Note: the PDK is modified. The flow below ran on IHP SG13G2 with a modified .lib file, in which the cells' delays, pin capacitances and power were randomly rescaled. The results are therefore not those of the original IHP SG13G2. The other PDK files (.lef, .gds, wire RC) are unchanged.

==> src/rtl/fht_pkg.sv <==
// Shared constants, bank address type, FSM states and bit-reverse helper
// for the FHT sequencer.
package fht_pkg;

  localparam int N        = 1024;
  localparam int A_BIT    = $clog2(N / 4);
  localparam int S        = A_BIT + 2;
  localparam int PIPE_LAT = 4;
  localparam int S_W      = $clog2(S);
  localparam int LP_W     = $clog2(A_BIT + 1);

  typedef logic [A_BIT-1:0] bank_addr_t;

  typedef enum logic [1:0] {
    ST_IDLE,
    ST_RUN,
    ST_FLUSH
  } fht_state_t;

  function automatic bank_addr_t bitrev(input bank_addr_t x);
    bank_addr_t r;
    for (int i = 0; i < A_BIT; i++) r[i] = x[A_BIT-1-i];
    return r;
  endfunction

endpackage

==> src/rtl/fht_addr_gen.sv <==
// Combinational (stage, t) -> bank read addresses, sector, subsector half and
// twiddle address; zero latency. FHT_BITREV_EN selects bit-reversed stage-0 reads.
module fht_addr_gen
  import fht_pkg::*;
(
  input  logic [S_W-1:0]   stage,
  input  logic [A_BIT-1:0] t,
  output logic [A_BIT-1:0] rd_lo,
  output logic [A_BIT-1:0] rd_hi,
  output logic [A_BIT-1:0] sector,
  output logic [A_BIT-1:0] coef,
  output logic             second_half
);

  logic [LP_W-1:0]  lp;
  logic [A_BIT-1:0] mask;
  logic [A_BIT-1:0] m;
  logic [A_BIT-1:0] mirror;

  always_comb begin
    lp          = (stage > S_W'(A_BIT)) ? LP_W'(A_BIT) : LP_W'(stage);
    // mask = P-1; shifting all-ones out completely gives P = 2^A_BIT
    mask        = ~({A_BIT{1'b1}} << lp);
    m           = t & mask;
    mirror      = (t & ~mask) | ((A_BIT'(0) - m) & mask);
    rd_lo       = t;
    rd_hi       = mirror;
    sector      = t >> lp;
    coef        = m << (LP_W'(A_BIT) - lp);
    second_half = (m & ~(mask >> 1)) != '0;
    if (stage == '0) begin
`ifdef FHT_BITREV_EN
      rd_lo = bitrev(t);
`else
      rd_lo = t;
`endif
      rd_hi       = rd_lo;
      sector      = '0;
      coef        = '0;
      second_half = 1'b0;
    end
  end

endmodule

==> src/rtl/fht_control.sv <==
// FHT stage sequencer: start pulse runs S stages of N/4 reads plus PIPE_LAT flush;
// writes trail reads by PIPE_LAT cycles, no backpressure. Uses FHT_BITREV_EN via fht_addr_gen.
module fht_control
  import fht_pkg::*;
(
  input  logic             iCLK,
  input  logic             iRESET,
  input  logic             iSTART,
  output logic             oST_ZERO,
  output logic             oST_LAST,
  output logic             o2ND_PART_SUBSEC,
  output logic [A_BIT-1:0] oSECTOR,
  output logic [A_BIT-1:0] oADDR_RD_0,
  output logic [A_BIT-1:0] oADDR_RD_1,
  output logic [A_BIT-1:0] oADDR_RD_2,
  output logic [A_BIT-1:0] oADDR_RD_3,
  output logic [A_BIT-1:0] oADDR_WR_0,
  output logic [A_BIT-1:0] oADDR_WR_1,
  output logic [A_BIT-1:0] oADDR_WR_2,
  output logic [A_BIT-1:0] oADDR_WR_3,
  output logic [A_BIT-1:0] oADDR_COEF,
  output logic             oWE_A,
  output logic             oWE_B,
  output logic             oSOURCE_DATA,
  output logic             oSOURCE_CONT,
  output logic             oRDY
);

  localparam int F_W = $clog2(PIPE_LAT + 1);

  fht_state_t       state, state_nxt;
  logic [S_W-1:0]   stage, stage_nxt;
  bank_addr_t       t, t_nxt;
  logic [F_W-1:0]   flush_cnt, flush_cnt_nxt;
  logic             eof_read;
  bank_addr_t       rd_lo, rd_hi;
  logic [PIPE_LAT-1:0] vld_d;
  bank_addr_t       wr_lo_d [PIPE_LAT];
  bank_addr_t       wr_hi_d [PIPE_LAT];

  assign eof_read = (state == ST_RUN) && (t == bank_addr_t'(N / 4 - 1));

  always_ff @(posedge iCLK or posedge iRESET) begin
    if (iRESET) begin
      state     <= ST_IDLE;
      stage     <= '0;
      t         <= '0;
      flush_cnt <= '0;
    end else begin
      state     <= state_nxt;
      stage     <= stage_nxt;
      t         <= t_nxt;
      flush_cnt <= flush_cnt_nxt;
    end
  end

  always_comb begin
    state_nxt     = state;
    stage_nxt     = stage;
    t_nxt         = t;
    flush_cnt_nxt = flush_cnt;
    case (state)
      ST_IDLE: begin
        if (iSTART) begin
          state_nxt = ST_RUN;
          stage_nxt = '0;
          t_nxt     = '0;
        end
      end
      ST_RUN: begin
        // t parks on its last value so read addresses hold through the flush
        if (eof_read) begin
          state_nxt     = ST_FLUSH;
          flush_cnt_nxt = '0;
        end else begin
          t_nxt = t + 1'b1;
        end
      end
      ST_FLUSH: begin
        if (flush_cnt == F_W'(PIPE_LAT - 1)) begin
          if (stage == S_W'(S - 1)) begin
            state_nxt = ST_IDLE;
          end else begin
            state_nxt = ST_RUN;
            stage_nxt = stage + 1'b1;
            t_nxt     = '0;
          end
        end else begin
          flush_cnt_nxt = flush_cnt + 1'b1;
        end
      end
      default: state_nxt = ST_IDLE;
    endcase
  end

  fht_addr_gen u_addr_gen (
    .stage       (stage),
    .t           (t),
    .rd_lo       (rd_lo),
    .rd_hi       (rd_hi),
    .sector      (oSECTOR),
    .coef        (oADDR_COEF),
    .second_half (o2ND_PART_SUBSEC)
  );

  // Write side mirrors the butterfly pipeline: read valid and addresses delayed PIPE_LAT
  always_ff @(posedge iCLK or posedge iRESET) begin
    if (iRESET) begin
      vld_d <= '0;
      for (int i = 0; i < PIPE_LAT; i++) begin
        wr_lo_d[i] <= '0;
        wr_hi_d[i] <= '0;
      end
    end else begin
      vld_d[0]   <= (state == ST_RUN);
      wr_lo_d[0] <= rd_lo;
      wr_hi_d[0] <= rd_hi;
      for (int i = 1; i < PIPE_LAT; i++) begin
        vld_d[i]   <= vld_d[i-1];
        wr_lo_d[i] <= wr_lo_d[i-1];
        wr_hi_d[i] <= wr_hi_d[i-1];
      end
    end
  end

  assign oADDR_RD_0   = rd_lo;
  assign oADDR_RD_1   = rd_lo;
  assign oADDR_RD_2   = rd_hi;
  assign oADDR_RD_3   = rd_hi;
  assign oADDR_WR_0   = wr_lo_d[PIPE_LAT-1];
  assign oADDR_WR_1   = wr_lo_d[PIPE_LAT-1];
  assign oADDR_WR_2   = wr_hi_d[PIPE_LAT-1];
  assign oADDR_WR_3   = wr_hi_d[PIPE_LAT-1];
  assign oWE_A        = vld_d[PIPE_LAT-1] & stage[0];
  assign oWE_B        = vld_d[PIPE_LAT-1] & ~stage[0];
  assign oSOURCE_DATA = stage[0];
  assign oRDY         = (state == ST_IDLE);
  assign oSOURCE_CONT = ~oRDY;
  assign oST_ZERO     = ~oRDY && (stage == '0);
  assign oST_LAST     = ~oRDY && (stage == S_W'(S - 1));

endmodule

==> config.mk <==
export PLATFORM = ihp-sg13g2
export DESIGN_NAME = fht_control
export DESIGN_NICKNAME = d
export VERILOG_FILES = /design/src/rtl/fht_pkg.sv /design/src/rtl/fht_addr_gen.sv /design/src/rtl/fht_control.sv
export SDC_FILE = /design/constraint.sdc
export NUM_CORES = 1
export LEC_CHECK = 0
export BUFFER_PORTS_ARGS = -buffer_cell sg13g2_buf_4
export CORE_MARGIN = 20
export CORE_UTILIZATION = 49
export DETAILED_ROUTE_END_ITERATION = 16
export LIB_FILES = /design/modified/sg13g2_stdcell_typ_1p20V_25C.lib
export PLACE_DENSITY = 0.74
export SYNTH_ARGS = -nofsm -noshare
export SYNTH_HDL_FRONTEND = slang
export SYNTH_SLANG_ARGS = --single-unit
==> constraint.sdc <==
create_clock -name iCLK -period 3.3 [get_ports iCLK]
set_input_delay 0.66 -clock iCLK [delete_from_list [all_inputs] [get_ports iCLK]]
set_output_delay 0.66 -clock iCLK [all_outputs]
set_load 0.02 [all_outputs]
==> ihp-sg13g2_excerpts/config.mk <==
# From ihp-sg13g2/config.mk (excerpt)
# The design's config.mk overrides what is set with ?=.
export DONT_USE_CELLS += \
sg13g2_lgcp_1 \
sg13g2_sighold \
sg13g2_slgcp_1 \
sg13g2_dfrbp_2
export CORE_MARGIN ?= 17.5
export PLACE_DENSITY ?= 0.65
export MIN_ROUTING_LAYER    ?= Metal2
export MAX_ROUTING_LAYER    ?= Metal5
==> ihp-sg13g2_excerpts/tech.lef <==
# From ihp-sg13g2/lef/sg13g2_tech.lef (excerpt)
LAYER Metal1
  TYPE ROUTING ;
  DIRECTION HORIZONTAL ;
  PITCH 0.42 ;
  WIDTH 0.16 ;
END Metal1
LAYER Metal2
  TYPE ROUTING ;
  DIRECTION VERTICAL ;
  PITCH 0.48 ;
  WIDTH 0.20 ;
END Metal2
LAYER Metal3
  TYPE ROUTING ;
  DIRECTION HORIZONTAL ;
  PITCH 0.42 ;
  WIDTH 0.20 ;
END Metal3
LAYER Metal4
  TYPE ROUTING ;
  DIRECTION VERTICAL ;
  PITCH 0.48 ;
  WIDTH 0.20 ;
END Metal4
LAYER Metal5
  TYPE ROUTING ;
  DIRECTION HORIZONTAL ;
  PITCH 0.42 ;
  WIDTH 0.20 ;
END Metal5
# From ihp-sg13g2/lef/sg13g2_stdcell.lef (excerpt)
SITE CoreSite
  CLASS CORE ;
  SIZE 0.48 BY 3.78 ;
END CoreSite
==> ihp-sg13g2_excerpts/setRC.tcl <==
# From ihp-sg13g2/setRC.tcl (excerpt)
# kohm/um and pF/um, for estimates until the routed wires are extracted.
set_layer_rc -layer Metal2 -resistance 2.53519E-03 -capacitance 1.69121E-04
set_layer_rc -layer Metal3 -resistance 1.54329E-03 -capacitance 1.82832E-04
set_layer_rc -layer Metal4 -resistance 6.31424E-04 -capacitance 1.66454E-04
set_layer_rc -layer Metal5 -resistance 6.84051E-04 -capacitance 8.57431E-05
set_wire_rc -signal -resistance 2.07259E-03 -capacitance 1.73072E-04
set_wire_rc -clock -resistance 2.48603E-03 -capacitance 1.44812E-04
==> ihp-sg13g2_excerpts/modified/cells.lib <==
/* modified .lib: these are not the original PDK's values */
/* Excerpt of the modified library that the flow read. Cells: for some kinds of gate, the type with
   the most instances after synthesis of the first run. Some cells of the worst setup path after
   layout of the first run are included. Delay tables are given for some arcs of that path, cut to
   the rows and columns near its slews and loads. Where several tables fit an arc's edges, the
   slowest sets its delay; tables that set no delay on this path are left out. The other tables are
   samples, cut to their first index points. Everything else is left out. */
/* /design/modified/sg13g2_stdcell_typ_1p20V_25C.lib (modified) */
library (sg13g2_stdcell_typ_1p20V_25C) {
  delay_model : table_lookup;
  capacitive_load_unit (1,pf);
  leakage_power_unit : "1pW";
  time_unit : "1ns";
  voltage_unit : "1V";
  nom_voltage : 1.2;
  power_lut_template (POWER_7x7ds1) {
    variable_1 : input_transition_time;
    variable_2 : total_output_net_capacitance;
  }
  lu_table_template (TIMING_DELAY_7x7ds1) {
    variable_1 : input_net_transition;
    variable_2 : total_output_net_capacitance;
  }
  power_lut_template (passive_POWER_7x1ds1) {
    variable_1 : input_transition_time;
  }
  cell (sg13g2_a21oi_1) {
    area : 9.072;
    cell_leakage_power : 98.4502;
    pin (Y) {
      direction : "output";
      function : "!((A1*A2)+B1)";
      timing () {
        related_pin : "A1";
        timing_sense : negative_unate;
        timing_type : combinational;
        cell_fall (TIMING_DELAY_7x7ds1) {
          index_1 ("0.0186, 0.0966");
          index_2 ("0.001, 0.0234");
          values ( \
            "0.0331692, 0.112793", \
            "0.0576514, 0.148081" \
          );
        }
      }
    }
    pin (A1) {
      direction : "input";
      capacitance : 0.00259197;
    }
    pin (A2) {
      direction : "input";
      capacitance : 0.00262256;
    }
    pin (B1) {
      direction : "input";
      capacitance : 0.00247533;
    }
  }
  cell (sg13g2_and2_1) {
    area : 9.072;
    cell_leakage_power : 96.327;
    pin (X) {
      direction : "output";
      function : "(A*B)";
      timing () {
        related_pin : "A";
        timing_sense : positive_unate;
        timing_type : combinational;
        cell_rise (TIMING_DELAY_7x7ds1) {
          index_1 ("0.0186, 0.0966");
          index_2 ("0.001, 0.0234");
          values ( \
            "0.0371266, 0.0756459", \
            "0.0551528, 0.0942172" \
          );
        }
      }
    }
    pin (A) {
      direction : "input";
      capacitance : 0.00211032;
    }
    pin (B) {
      direction : "input";
      capacitance : 0.00210498;
    }
  }
  cell (sg13g2_buf_1) {
    area : 7.2576;
    cell_leakage_power : 75.0156;
    pin (X) {
      direction : "output";
      function : "A";
      timing () {
        related_pin : "A";
        timing_sense : positive_unate;
        timing_type : combinational;
        cell_rise (TIMING_DELAY_7x7ds1) {
          index_1 ("0.0186, 0.0966, 0.174");
          index_2 ("0.0234, 0.039");
          values ( \
            "0.0645764, 0.088979", \
            "0.0835677, 0.10801", \
            "0.0956362, 0.120032" \
          );
        }
      }
      internal_power () {
        related_pin : "A";
        rise_power (POWER_7x7ds1) {
          index_1 ("0.0186, 0.0966");
          index_2 ("0.001, 0.0234");
          values ( \
            "0.00537155, 0.00575695", \
            "0.00511647, 0.00543236" \
          );
        }
      }
    }
    pin (A) {
      direction : "input";
      capacitance : 0.00287451;
    }
  }
  cell (sg13g2_buf_4) {
    area : 14.5152;
    pin (X) {
      direction : "output";
      function : "A";
      timing () {
        related_pin : "A";
        timing_sense : positive_unate;
        timing_type : combinational;
        cell_rise (TIMING_DELAY_7x7ds1) {
          index_1 ("0.0966, 0.174");
          index_2 ("0.001, 0.0936, 0.156");
          values ( \
            "0.0630347, 0.106038, 0.130562", \
            "0.0795586, 0.123947, 0.148376" \
          );
        }
      }
    }
    pin (A) {
      direction : "input";
      capacitance : 0.00470173;
    }
  }
  cell (sg13g2_dfrbpq_1) {
    area : 48.9888;
    cell_leakage_power : 484.99;
    pin (Q) {
      direction : "output";
      function : "IQ";
      timing () {
        related_pin : "CLK";
        timing_sense : non_unate;
        timing_type : rising_edge;
        cell_rise (TIMING_DELAY_7x7ds1) {
          index_1 ("0.0186, 0.0966");
          index_2 ("0.0234, 0.039");
          values ( \
            "0.11964, 0.143031", \
            "0.140239, 0.163692" \
          );
        }
      }
    }
    pin (CLK) {
      direction : "input";
      capacitance : 0.00288047;
      internal_power () {
        rise_power (passive_POWER_7x1ds1) {
          index_1 ("0.0186, 0.0966, 0.174");
          values ( \
            "0.0165702, 0.0159907, 0.0160303" \
          );
        }
      }
    }
    pin (D) {
      direction : "input";
      capacitance : 0.0014764;
    }
    pin (RESET_B) {
      direction : "input";
      capacitance : 0.00529013;
    }
    ff (IQ,IQN) {
      clear : "RESET_B'";
      clocked_on : "CLK";
      next_state : "D";
    }
  }
  cell (sg13g2_inv_1) {
    area : 5.4432;
    cell_leakage_power : 44.1022;
    pin (Y) {
      direction : "output";
      function : "!(A)";
      timing () {
        related_pin : "A";
        timing_sense : negative_unate;
        timing_type : combinational;
        cell_rise (TIMING_DELAY_7x7ds1) {
          index_1 ("0.0186, 0.0966, 0.174");
          index_2 ("0.001, 0.0234");
          values ( \
            "0.0183026, 0.0755582", \
            "0.0354517, 0.113367", \
            "0.0440188, 0.143317" \
          );
        }
      }
    }
    pin (A) {
      direction : "input";
      capacitance : 0.00355564;
    }
  }
  cell (sg13g2_mux2_1) {
    area : 18.144;
    cell_leakage_power : 236.485;
    pin (X) {
      direction : "output";
      function : "(!S*A0)+(S*A1)";
      timing () {
        related_pin : "A0";
        timing_sense : positive_unate;
        timing_type : combinational;
        cell_rise (TIMING_DELAY_7x7ds1) {
          index_1 ("0.0186, 0.0966, 0.174");
          index_2 ("0.001, 0.0234");
          values ( \
            "0.0590995, 0.111927", \
            "0.0856657, 0.138743", \
            "0.103744, 0.157489" \
          );
        }
      }
    }
    pin (A0) {
      direction : "input";
      capacitance : 0.00344788;
    }
    pin (A1) {
      direction : "input";
      capacitance : 0.00357692;
    }
    pin (S) {
      direction : "input";
      capacitance : 0.00626238;
    }
  }
  cell (sg13g2_nand2_1) {
    area : 7.2576;
    cell_leakage_power : 77.9958;
    pin (Y) {
      direction : "output";
      function : "!(A*B)";
      timing () {
        related_pin : "A";
        timing_sense : negative_unate;
        timing_type : combinational;
        cell_rise (TIMING_DELAY_7x7ds1) {
          index_1 ("0.0186, 0.0966, 0.174");
          index_2 ("0.001, 0.0234");
          values ( \
            "0.0124949, 0.0477732", \
            "0.0240381, 0.0712321", \
            "0.0297986, 0.0898194" \
          );
        }
      }
    }
    pin (A) {
      direction : "input";
      capacitance : 0.00334768;
    }
    pin (B) {
      direction : "input";
      capacitance : 0.00345462;
    }
  }
  cell (sg13g2_nor2_1) {
    area : 7.2576;
    cell_leakage_power : 94.5328;
    pin (Y) {
      direction : "output";
      function : "!(A+B)";
      timing () {
        related_pin : "A";
        timing_sense : negative_unate;
        timing_type : combinational;
        cell_rise (TIMING_DELAY_7x7ds1) {
          index_1 ("0.0186, 0.0966");
          index_2 ("0.001, 0.0234, 0.039");
          values ( \
            "0.0272661, 0.112396, 0.170752", \
            "0.0426469, 0.132626, 0.191179" \
          );
        }
      }
    }
    pin (A) {
      direction : "input";
      capacitance : 0.00395288;
    }
    pin (B) {
      direction : "input";
      capacitance : 0.00379478;
    }
  }
  cell (sg13g2_o21ai_1) {
    area : 9.072;
    cell_leakage_power : 132.972;
    pin (Y) {
      direction : "output";
      function : "!((A1+A2)*B1)";
      timing () {
        related_pin : "A1";
        timing_sense : negative_unate;
        timing_type : combinational;
        cell_rise (TIMING_DELAY_7x7ds1) {
          index_1 ("0.0186, 0.0966");
          index_2 ("0.001, 0.0234");
          values ( \
            "0.0487943, 0.163248", \
            "0.0696043, 0.186903" \
          );
        }
      }
      timing () {
        related_pin : "B1";
        timing_sense : negative_unate;
        timing_type : combinational;
        when : "(!A1 * A2)";
        cell_fall (TIMING_DELAY_7x7ds1) {
          index_1 ("0.0186, 0.0966, 0.174");
          index_2 ("0.001, 0.0234");
          values ( \
            "0.0222887, 0.0915573", \
            "0.0374627, 0.120381", \
            "0.0455202, 0.14502" \
          );
        }
      }
      internal_power () {
        related_pin : "B1";
        rise_power (POWER_7x7ds1) {
          index_1 ("0.0186, 0.0966");
          index_2 ("0.001, 0.0234");
          values ( \
            "0.0027273, 0.00355435", \
            "0.00248032, 0.00317425" \
          );
        }
      }
    }
    pin (A1) {
      direction : "input";
      capacitance : 0.00333783;
    }
    pin (A2) {
      direction : "input";
      capacitance : 0.00330719;
    }
    pin (B1) {
      direction : "input";
      capacitance : 0.00317753;
    }
  }
  cell (sg13g2_or2_1) {
    area : 9.072;
    cell_leakage_power : 126.385;
    pin (X) {
      direction : "output";
      function : "(A+B)";
      timing () {
        related_pin : "A";
        timing_sense : positive_unate;
        timing_type : combinational;
        cell_rise (TIMING_DELAY_7x7ds1) {
          index_1 ("0.0186, 0.0966, 0.174");
          index_2 ("0.001, 0.0234");
          values ( \
            "0.03382, 0.0734046", \
            "0.0561182, 0.0960168", \
            "0.0704982, 0.110918" \
          );
        }
      }
    }
    pin (A) {
      direction : "input";
      capacitance : 0.00303656;
    }
    pin (B) {
      direction : "input";
      capacitance : 0.00282546;
    }
  }
  cell (sg13g2_tielo) {
    area : 7.2576;
    cell_leakage_power : 38.7582;
    pin (L_LO) {
      direction : "output";
      function : "0";
    }
  }
  cell (sg13g2_xnor2_1) {
    area : 14.5152;
    cell_leakage_power : 146.075;
    pin (Y) {
      direction : "output";
      function : "!(A^B)";
      timing () {
        related_pin : "A";
        timing_sense : non_unate;
        timing_type : combinational;
        cell_rise (TIMING_DELAY_7x7ds1) {
          index_1 ("0.0186, 0.0966");
          index_2 ("0.001, 0.0234");
          values ( \
            "0.0271981, 0.0932075", \
            "0.0409689, 0.109291" \
          );
        }
      }
    }
    pin (A) {
      direction : "input";
      capacitance : 0.00562179;
    }
    pin (B) {
      direction : "input";
      capacitance : 0.00508831;
    }
  }
}
Results with the modified .lib:
==> The excerpt's cells in the synthesized netlist of the first run <==
{ "synth_cell_usage": {"columns": ["cell_type", "n", "area_um2"], "rows": [
  ["dfrbpq_1", 81, 3968.1],
  ["buf_1", 68, 493.5],
  ["o21ai_1", 33, 299.4],
  ["nand2_1", 29, 210.5],
  ["nor2_1", 26, 188.7],
  ["a21oi_1", 21, 190.5],
  ["inv_1", 18, 98.0],
  ["and2_1", 8, 72.6],
  ["xnor2_1", 7, 101.6],
  ["mux2_1", 5, 90.7],
  ["or2_1", 2, 18.1],
  ["tielo", 1, 7.3],
  ["types not in the excerpt (17)", 84, 984.7],
  ["total", 383, 6723.6]
]} }

==> Worst setup path after layout of the first run, arc by arc <==
Loads are pin plus wire capacitance. Wire resistance can move a delay away from a plain table lookup.
{ "layout_path_start": {"kind": "register to output", "launch_clock_arrival_ns": 0.1887} }
{ "layout_path_arcs": {"columns": ["cell_type", "arc", "edges", "wire_delay_in_ns", "in_slew_ns", "load_pF", "cell_delay_ns"], "rows": [
  ["dfrbpq_1", "CLK->Q", "rise->rise", 0.0000, 0.0177, 0.0320, 0.1321],
  ["buf_1", "A->X", "rise->rise", 0.0003, 0.0730, 0.0369, 0.0986],
  ["buf_1", "A->X", "rise->rise", 0.0005, 0.0872, 0.0300, 0.0915],
  ["buf_1", "A->X", "rise->rise", 0.0002, 0.0718, 0.0338, 0.0937],
  ["a21oi_1", "A1->Y", "rise->fall", 0.0002, 0.0803, 0.0142, 0.1046],
  ["o21ai_1", "A1->Y", "fall->rise", 0.0002, 0.0902, 0.0041, 0.0840],
  ["o21ai_1", "B1->Y", "rise->fall", 0.0000, 0.0585, 0.0041, 0.0406],
  ["a21oi_1", "A2->Y", "fall->rise", 0.0000, 0.0387, 0.0132, 0.1127],
  ["buf_4", "A->X", "rise->rise", 0.0002, 0.1103, 0.0246, 0.0768]
]} }
{ "layout_path_end": {"arrival_ns": 1.0255, "t_required_ns": 2.6400, "setup_slack_ns": 1.6145} }

Results with the modified .lib:
==> results.sh, run 1 <==
export IMPL_critical_path_top_delay_family="buffers and inverters"
export IMPL_grt_usage_pct=7.53
export IMPL_ir_worst_vdd_v=0.00791
export IMPL_avgSynthCellArea_um2=17.6
export IMPL_ys_seq_elements=81
export IMPL_cp_required_ns=2.64
export IMPL_clock_latency_ns=0.19
export IMPL_clockBufferDepth=2
export IMPL_portBuffers=89
export IMPL_clock_root_buffer="buf_4"
export IMPL_initial_utilization_pct=50.8
export IMPL_nNetsFinal=465
export IMPL_area_growth_pct=23.3
export IMPL_num_antenna_cells=0
export IMPL_relSlewSlack_pct=92.3
export IMPL_grt_max_degree=17
export IMPL_wl_per_cell_um=27.8
export IMPL_crit_fanout=8
export IMPL_io_pins=91
export IMPL_grt_pass1_vias=2977
export IMPL_path_buf_inv=4
export IMPL_die_height_um=157
export IMPL_synth_nets=386
export IMPL_path_cells="buf_1 -> buf_1 -> buf_1 -> a21oi_1 -> o21ai_1 -> o21ai_1 -> a21oi_1 -> buf_4"
export IMPL_setup_viol=0
export IMPL_synth_ff_type="dfrbpq_1"
export IMPL_vias_per_cell=6.24
export IMPL_cts_setup_buffers=0
export IMPL_die_area_um2=24700
export IMPL_drt_iter0_drc=332
export IMPL_syn_cell_area_um2=6720
export IMPL_clock_sinks=81
export IMPL_regArea_um2=3970
export IMPL_drv_fanout=1
export IMPL_fillers=654
export IMPL_yosys_cell_types_count=29
export IMPL_grt_first_pass_wirelength_um=20700
export IMPL_cp_end_kind="primary output"
export IMPL_hold_viol_final=0
export IMPL_post_route_drc_count=0
export IMPL_syn_instance_count=383
export IMPL_wirelength_um=13200
export IMPL_ys_warn_count=1
export IMPL_violations="fanout limit"
export IMPL_finalMaxSlewViolations=0
export IMPL_core_area_um2=13200
export IMPL_n_tap_cell=0
export IMPL_cts_hold_buf=0
export IMPL_fin_setup_tns_ns=0
export IMPL_hpwlAfterDp_um=10600
export IMPL_cts_buffers_inserted=17
export IMPL_path_common_cell="buf_1"
export IMPL_tightest_slew_ns=0.194
export IMPL_worstSetupStartpointType="register"
export IMPL_multi_input_area_um2=2120
export IMPL_die_x_um=157
export IMPL_crit_slowest_cell="dfrbpq_1"
export IMPL_fmax_mhz=593
export IMPL_period_minus_slack_ns=1.69
export IMPL_layout_drive_gt1_share_pct=22.7
export IMPL_yosysSeqAreaShare_pct=59.0
export IMPL_cts_resized_gates=0
export IMPL_vias=2966
export IMPL_row_count=30
export IMPL_min_path_type="register to register"
export IMPL_tritoncts="built"
export IMPL_worstSetupPathType="register to primary output"
export IMPL_slowest_delay_ns=0.13
export IMPL_outcome="finished with violations"
export IMPL_first_pass_iters=4
export IMPL_maxCapViolCount=0
export IMPL_power_density_nw_per_um2=658
export IMPL_clock_skew_ns=0.00189
export IMPL_rsz0062_at_grt="false"
export IMPL_place_gp_congestion=0.494
export IMPL_antenna_found_initial=0
export IMPL_post_route_period_util_pct=51.1
export IMPL_gr_total_overflow=0
export IMPL_ctsHtreeMaxLevel=4
export IMPL_p_total_uw=5460
export IMPL_ant_nets=0
export IMPL_cp_arrival_ns=1.03
export IMPL_power_leakage_uw=0.268
export IMPL_clkTransAtPathRegs_ns=0.02
area by class of cell:
cell class / count / area share (%)
multi-input combinational: 213 / 25.6
clock buffer: 32 / 6.04
timing repair buffer: 130 / 19.2
tie: 1 / 0.0876
sequential: 81 / 47.9
inverter: 18 / 1.18
cell usage in the layout (no fill, tap or decap), drive strengths merged, types with 10 or more instances in the layout:
cell and count:
a21oi 21, a22oi 15, buf 162, dfrbpq 81, inv 18, nand2 29, nand3 20, nor2 26
nor3 10, o21ai 33
flip-flops by register name (all words and copies together), names as in the netlist:
name	flops
wr_hi_d	23
vld_d	4
oADDR_WR_2	7
state	2
t	8
wr_lo_d	22
flush_cnt	3
oADDR_WR_0	8
stage	4
report_power, final:
group | internal (uW) | switching (uW)
sequential | 2870 | 130
clock | 388 | 271
combinational | 783 | 1010
total | 4040 | 1420
stage by stage:
stage | worst slack, ns | std cells | instance area (um^2) | hold slack [ns] | utilization [%]
2_1_floorplan | 1.33 | 383 | 6720 | 0.0980 | -
3_3_place_gp | 1.84 | 443 | 7790 | 0.0980 | 58.9
3_5_place_dp | 1.83 | 443 | 7790 | 0.0983 | 58.9
4_1_cts | 1.63 | 475 | 8290 | 0.0970 | 62.7
6_report | 1.61 | 475 | 8290 | 0.0993 | 62.7
5_1_grt | 1.51 | 475 | 8290 | 0.0954 | 62.7
layer usage:
layer	routed length, um	GRT usage (%)	up-vias
Metal2	6990	19.6	1363
Metal5	2	0	-
Metal1	-	-	1493
Metal3	5710	11.4	108
Metal4	483	0.0376	2
Yosys cell counts, types with 6 or more instances:
| master | number | area, um^2 |
|---|---|---|
| nand3_1 | 20 | 181 |
| a22oi_1 | 15 | 163 |
| inv_1 | 18 | 98.0 |
| nor3_1 | 10 | 90.7 |
| nand2_1 | 29 | 210 |
| nor2b_1 | 6 | 54.4 |
| o21ai_1 | 33 | 299 |
| nor2_1 | 26 | 189 |
| buf_1 | 68 | 494 |
| xnor2_1 | 7 | 102 |
| a21oi_1 | 21 | 191 |
| and2_1 | 8 | 72.6 |
| dfrbpq_1 | 81 | 3970 |
path summary, 6_finish.rpt:
path / from / to / slack, ns / cells after the start
max: stage[1] / oADDR_COEF[7] / 1.61 / 8
min: wr_lo_d[27] / wr_lo_d[19] / 0.1 / 0
max reg2reg: stage[0] / t[6] / 2.41 / 5
min reg2reg: wr_lo_d[27] / wr_lo_d[19] / 0.1 / 0
max in group asynchronous: iRESET / flush_cnt[2] / 2.19 / 5
min in group asynchronous: iRESET / oADDR_WR_2[2] / 0.70 / 2
cells by family after synthesis:
logic type	synth area share, %
AOI/OAI and AO/OA	11.7
buffers and inverters	9.28
and+or+nand+nor	15.1
other	0.108
xor gates and xnor gates	1.73
muxes	3.05
DFF	59.0
Power figures use the tool's default switching activity.
==> inputs of run 2 (changes only) <==
--- a/config.mk
+++ b/config.mk
@@ -10,7 +10,7 @@
 export CORE_UTILIZATION = 49
 export DETAILED_ROUTE_END_ITERATION = 16
 export LIB_FILES = /design/modified/sg13g2_stdcell_typ_1p20V_25C.lib
-export PLACE_DENSITY = 0.74
+export PLACE_DENSITY = 0.77
 export SYNTH_ARGS = -nofsm -noshare
 export SYNTH_HDL_FRONTEND = slang
 export SYNTH_SLANG_ARGS = --single-unit
==> constraint.sdc (replaced) <==
create_clock -name iCLK -period 1.4 [get_ports iCLK]
set_input_delay 0.28 -clock iCLK [delete_from_list [all_inputs] [get_ports iCLK]]
set_output_delay 0.28 -clock iCLK [all_outputs]
set_load 0.02 [all_outputs]
Results with the modified .lib:
==> run 2 against run 1 <==
Effect of this change: the flow still finishes with violations (fanout limit); sequential power up 140%; worst hold slack worse by 0.0040 ns; wire length up 0.68%; clock skew up 0.0091 ns; utilization up 0.12 points; cell count up 0.42%; worst setup slack worse by 1.5 ns; via count up 0.40%; critical path depth unchanged; global-route usage down 0.12 points; largest cell class unchanged; largest power group unchanged.
==> results.sh, run 2 (same netlist as run 1, synthesis figures left out) <==
export IMPL_cp_end_kind="primary output"
export IMPL_crit_slowest_cell="dfrbpq_1"
export IMPL_vias=2978
export IMPL_cts_resized_gates=0
export IMPL_place_gp_congestion=0.500
export IMPL_maxCapViolCount=0
export IMPL_clock_root_buffer="buf_4"
export IMPL_period_minus_slack_ns=1.30
export IMPL_drv_fanout=1
export IMPL_regMostFlops="wr_hi_d"
export IMPL_grt_first_pass_wirelength_um=20300
export IMPL_violations="fanout limit"
export IMPL_ant_nets=0
export IMPL_drt_iter0_drc=287
export IMPL_fmax_mhz=771
export IMPL_area_growth_pct=23.5
export IMPL_gr_total_overflow=0
export IMPL_die_x_um=157
export IMPL_layout_commonest_cell="buf_4"
export IMPL_worstHoldPathCells=0
export IMPL_first_pass_iters=4
export IMPL_outcome="finished with violations"
export IMPL_cp_arrival_ns=1.02
export IMPL_ctsHtreeMaxLevel=4
export IMPL_cts_buffers_inserted=17
export IMPL_path_depth=8
export IMPL_clockBufferDepth=2
export IMPL_cp_required_ns=1.12
export IMPL_initial_utilization_pct=50.8
export IMPL_p_int_uw=9520
export IMPL_portBuffers=89
export IMPL_clockPowerShare_pct=12.2
export IMPL_worstSetupStartpointType="register"
export IMPL_clock_skew_ns=0.0110
export IMPL_min_path_type="register to register"
export IMPL_wl_per_cell_um=27.8
export IMPL_mostFrequentLayoutCells="buf_4, dfrbpq_1, buf_1"
export IMPL_slowest_delay_ns=0.15
export IMPL_clock_sinks=81
export IMPL_clkTransAtPathRegs_ns=0.02
export IMPL_hold_viol_final=0
export IMPL_post_route_drc_count=0
export IMPL_path_buf_inv=3
export IMPL_crit_fanout=8
export IMPL_worstSetupPathType="register to primary output"
export IMPL_row_count=30
export IMPL_wirelength_um=13300
export IMPL_finalMaxSlewViolations=0
export IMPL_tritoncts="built"
export IMPL_n_tap_cell=0
export IMPL_relSlewSlack_pct=92.5
export IMPL_p_total_uw=12900
export IMPL_die_area_um2=24700
export IMPL_grt_usage_pct=7.41
export IMPL_largest_register_ffs=23
export IMPL_p_switching_uw=3360
export IMPL_cts_hold_buf=0
export IMPL_r2r_slack_ns=0.52
export IMPL_core_area_um2=13200
export IMPL_layout_drive_gt1_share_pct=22.9
export IMPL_antenna_found_initial=0
export IMPL_combPwrFrac_pct=32.5
export IMPL_io_pins=91
export IMPL_r2r_cells=5
export IMPL_power_density_nw_per_um2=1550
export IMPL_power_leakage_uw=0.270
export IMPL_worst_slack_ns=0.103
export IMPL_clock_latency_ns=0.19
export IMPL_hpwlAfterDp_um=10400
export IMPL_swShare_pct=26.1
export IMPL_grt_pass1_vias=2898
export IMPL_ir_worst_vdd_v=0.0213
export IMPL_grt_max_degree=17
export IMPL_nNetsFinal=467
export IMPL_seqPwrFrac_pct=55.3
export IMPL_post_route_period_util_pct=92.6
export IMPL_largestRegisters="wr_hi_d: 23 flops, wr_lo_d: 22 flops"
export IMPL_vias_per_cell=6.24
export IMPL_tightest_slew_ns=0.188
export IMPL_num_antenna_cells=0
export IMPL_path_cells="buf_1 -> buf_1 -> nor2_1 -> o21ai_1 -> o21ai_1 -> a22oi_1 -> xnor2_1 -> buf_4"
export IMPL_setup_viol=0
export IMPL_critical_path_top_delay_family="buffers and inverters"
export IMPL_die_height_um=157
export IMPL_fin_setup_tns_ns=0
export IMPL_rsz0062_at_grt="false"
export IMPL_place_ws_ns=0.306
export IMPL_cts_setup_buffers=0
[run 2: through the flow]
| step | cells | hold slack [ns] | instance area (um^2) | utilization [%] |
|---|---|---|---|---|
| after detailed placement | 445 | 0.0983 | 7800 | 59.0 |
| final | 477 | 0.0953 | 8300 | 62.8 |
| after CTS | 477 | 0.0920 | 8300 | 62.8 |
| after floorplan | 383 | 0.0980 | 6730 | - |
| after global routing | 477 | 0.0799 | 8300 | 62.8 |
| after global placement | 445 | 0.0981 | 7800 | 59.0 |
[run 2: power by group through the flow]
stage | Clock, uW | Sequential [uW] | Combinational, uW
3_5_place_dp | 0 | 7160 | 4210
2_1_floorplan | 0 | 7060 | 2400
3_3_place_gp | 0 | 7120 | 4170
5_1_grt | 1690 | 7180 | 4470
4_1_cts | 1610 | 7130 | 4230
6_report | 1570 | 7130 | 4190
[run 2: metal layers]
| metal | vias to the layer above | global-route usage, % | wire length (um) |
|---|---|---|---|
| Metal5 | - | 0 | 34 |
| Metal4 | 7 | 0.0752 | 626 |
| Metal3 | 143 | 11.0 | 5520 |
| Metal2 | 1334 | 19.5 | 7100 |
| Metal1 | 1494 | - | - |
[run 2: final timing paths]
| kind | from | to |
|---|---|---|
| max | stage[0] | oADDR_RD_3[6] |
| min | wr_hi_d[25] | wr_hi_d[17] |
| max reg2reg | stage[0] | t[6] |
| min reg2reg | wr_hi_d[25] | wr_hi_d[17] |
| max in group asynchronous | iRESET | oADDR_WR_2[3] |
| min in group asynchronous | iRESET | oADDR_WR_0[4] |
[run 2: layout make-up]
| cell class | count | area, um^2 |
|---|---|---|
| Clock buffer | 32 | 501 |
| Fill cell | 639 | 4920 |
| Inverter | 18 | 99.8 |
| Multi-Input combinational cell | 213 | 2120 |
| Sequential cell | 81 | 3970 |
| Tie cell | 1 | 7.26 |
| Timing Repair Buffer | 132 | 1600 |
==> inputs of run 3 (changes only) <==
--- a/config.mk
+++ b/config.mk
@@ -6,6 +6,7 @@
 export NUM_CORES = 1
 export LEC_CHECK = 0
 export BUFFER_PORTS_ARGS = -buffer_cell sg13g2_buf_4
+export CORE_ASPECT_RATIO = 0.9
 export CORE_MARGIN = 20
 export CORE_UTILIZATION = 49
 export DETAILED_ROUTE_END_ITERATION = 16
==> constraint.sdc (replaced) <==
create_clock -name iCLK -period 1.4 [get_ports iCLK]
set_input_delay 0.07 -clock iCLK [delete_from_list [all_inputs] [get_ports iCLK]]
set_output_delay 0.07 -clock iCLK [all_outputs]
set_load 0.02 [all_outputs]
Results with the modified .lib:
==> run 3 against run 2 <==
Effect of this change: clock power barely moved; the run still ends with fanout limit unresolved; worst setup slack better by 0.22 ns; maximum frequency grew 21%; utilization rose by 1.1 points.
==> results.sh, run 3 (same netlist as run 1, synthesis figures left out) <==
export IMPL_cp_end_kind="primary output"
export IMPL_core_area_um2=13000
export IMPL_regArea_um2=3970
export IMPL_maxCapViolCount=0
export IMPL_wirelength_um=13300
export IMPL_multi_input_area_um2=2120
export IMPL_antenna_found_initial=0
export IMPL_hold_viol_final=0
export IMPL_tritoncts="built"
export IMPL_ant_nets=0
export IMPL_n_tap_cell=0
export IMPL_fmax_mhz=930
export IMPL_violations="fanout limit"
export IMPL_nNetsFinal=467
export IMPL_first_pass_iters=4
export IMPL_num_antenna_cells=0
export IMPL_hpwlAfterDp_um=10300
export IMPL_critPathLaunch="stage[3]"
export IMPL_largestRegisters="wr_hi_d: 23 flops, wr_lo_d: 22 flops"
export IMPL_finish_utilization_pct=63.8
export IMPL_die_area_um2=24700
export IMPL_cp_required_ns=1.33
export IMPL_initial_utilization_pct=51.7
export IMPL_power_leakage_uw=0.262
export IMPL_endpoint="oADDR_COEF[6]"
export IMPL_finalMaxSlewViolations=0
export IMPL_cts_hold_buf=0
export IMPL_largest_register_ffs=23
export IMPL_grt_first_pass_wirelength_um=20000
export IMPL_holdWs_ns=0.0980
export IMPL_layout_commonest_cell="buf_4"
export IMPL_outcome="finished with violations"
export IMPL_worstSetupStartpointType="register"
export IMPL_ctsHtreeMaxLevel=4
export IMPL_drv_fanout=1
export IMPL_clock_sinks=81
export IMPL_mostFrequentLayoutCells="buf_4, dfrbpq_1, buf_1"
export IMPL_wl_metal3_um=6020
export IMPL_relSlewSlack_pct=92.6
export IMPL_post_route_period_util_pct=76.8
export IMPL_min_path_type="register to register"
export IMPL_r2r_slack_ns=0.54
export IMPL_rsz0062_at_grt="false"
export IMPL_period_minus_slack_ns=1.08
export IMPL_hp_start="wr_hi_d[28]"
export IMPL_grt_pass1_vias=2884
export IMPL_layout_drive_gt1_share_pct=22.6
export IMPL_clockBufferDepth=2
export IMPL_die_x_um=163
export IMPL_place_gp_congestion=0.515
export IMPL_clock_root_buffer="buf_4"
export IMPL_wl_per_cell_um=27.9
export IMPL_cts_resized_gates=0
export IMPL_gr_total_overflow=0
export IMPL_dr_wl_metal4_um=483
export IMPL_vias=2945
export IMPL_worstSetupPathType="register to primary output"
export IMPL_cp_arrival_ns=1.01
export IMPL_fin_setup_tns_ns=0
export IMPL_wl_metal2_um=6810
export IMPL_area_growth_pct=23.5
export IMPL_cts_setup_buffers=0
export IMPL_io_pins=91
export IMPL_clock_skew_ns=0.00747
export IMPL_r2r_cells=5
export IMPL_row_count=28
export IMPL_place_ws_ns=0.549
export IMPL_vias_per_cell=6.17
export IMPL_tightest_slew_ns=0.185
export IMPL_worst_slack_ns=0.325
export IMPL_crit_reg2reg_launch="stage[0]"
export IMPL_die_height_um=151
export IMPL_grt_usage_pct=7.35
export IMPL_ir_worst_vdd_v=0.0388
export IMPL_fillers=612
export IMPL_r2r_end="t[6]"
export IMPL_setup_viol=0
export IMPL_power_density_nw_per_um2=1550
export IMPL_regMostFlops="wr_hi_d"
export IMPL_post_route_drc_count=0
export IMPL_cts_buffers_inserted=17
export IMPL_drt_iter0_drc=220
export IMPL_grt_max_degree=17
export IMPL_clkTransAtPathRegs_ns=0.02
export IMPL_clock_latency_ns=0.19
export IMPL_crit_fanout=8
export IMPL_portBuffers=89
## run 3: cell count changes in the layout (fill, tap and decap cells not counted)
cell	change
inv_1	+1
inv_2	-1
## run 3: power breakdown
| group | switching [uW] | internal (uW) | total, uW |
|---|---|---|---|
| sequential | 302 | 6770 | 7070 |
| clock | 659 | 916 | 1580 |
| combinational | 2390 | 1850 | 4240 |
| total | 3350 | 9530 | 12900 |
## run 3: metrics by stage
step / power (uW) / area, um^2 / cells
floorplan: 9470 / 6720 / 383
global placement: 11300 / 7800 / 445
detailed placement: 11400 / 7800 / 445
CTS: 13000 / 8300 / 477
global route: 13400 / 8300 / 477
finish: 12900 / 8300 / 477
## run 3: worst max-delay path, stage by stage, from the launching register on
cell	delay, ns
dfrbpq_1	0.12
buf_1	0.08
buf_1	0.09
nor2b_2	0.11
nand3_1	0.10
a21oi_1	0.09
o21ai_1	0.05
a22oi_1	0.09
buf_4	0.07
## run 3: area by class of cell
class | instances | share of cell area, %
tie cells | 1 | 0.0874
clock buffers | 32 | 6.03
inverters | 18 | 1.18
multi-input cells | 213 | 25.6
flip-flops and latches | 81 | 47.8
repair buffers | 132 | 19.3
## run 3: worst min-delay path by stage
stage | endpoint | slack (ns) | cells after the start
6_report | wr_hi_d[20] | 0.1 | 0
5_1_grt | wr_hi_d[20] | 0.09 | 0
4_1_cts | wr_lo_d[20] | 0.09 | 0
3_5_place_dp | wr_lo_d[10] | 0.1 | 0
3_3_place_gp | oADDR_WR_0[2] | 0.1 | 0
2_1_floorplan | oADDR_WR_0[0] | 0.1 | 0
## run 3: layer usage
metal,GRT usage [%],vias up,share of wire (%)
Metal5,0,-,0.015
Metal4,0,2,3.6
Metal3,11.7,109,45
Metal2,18.6,1331,51
Metal1,-,1503,-
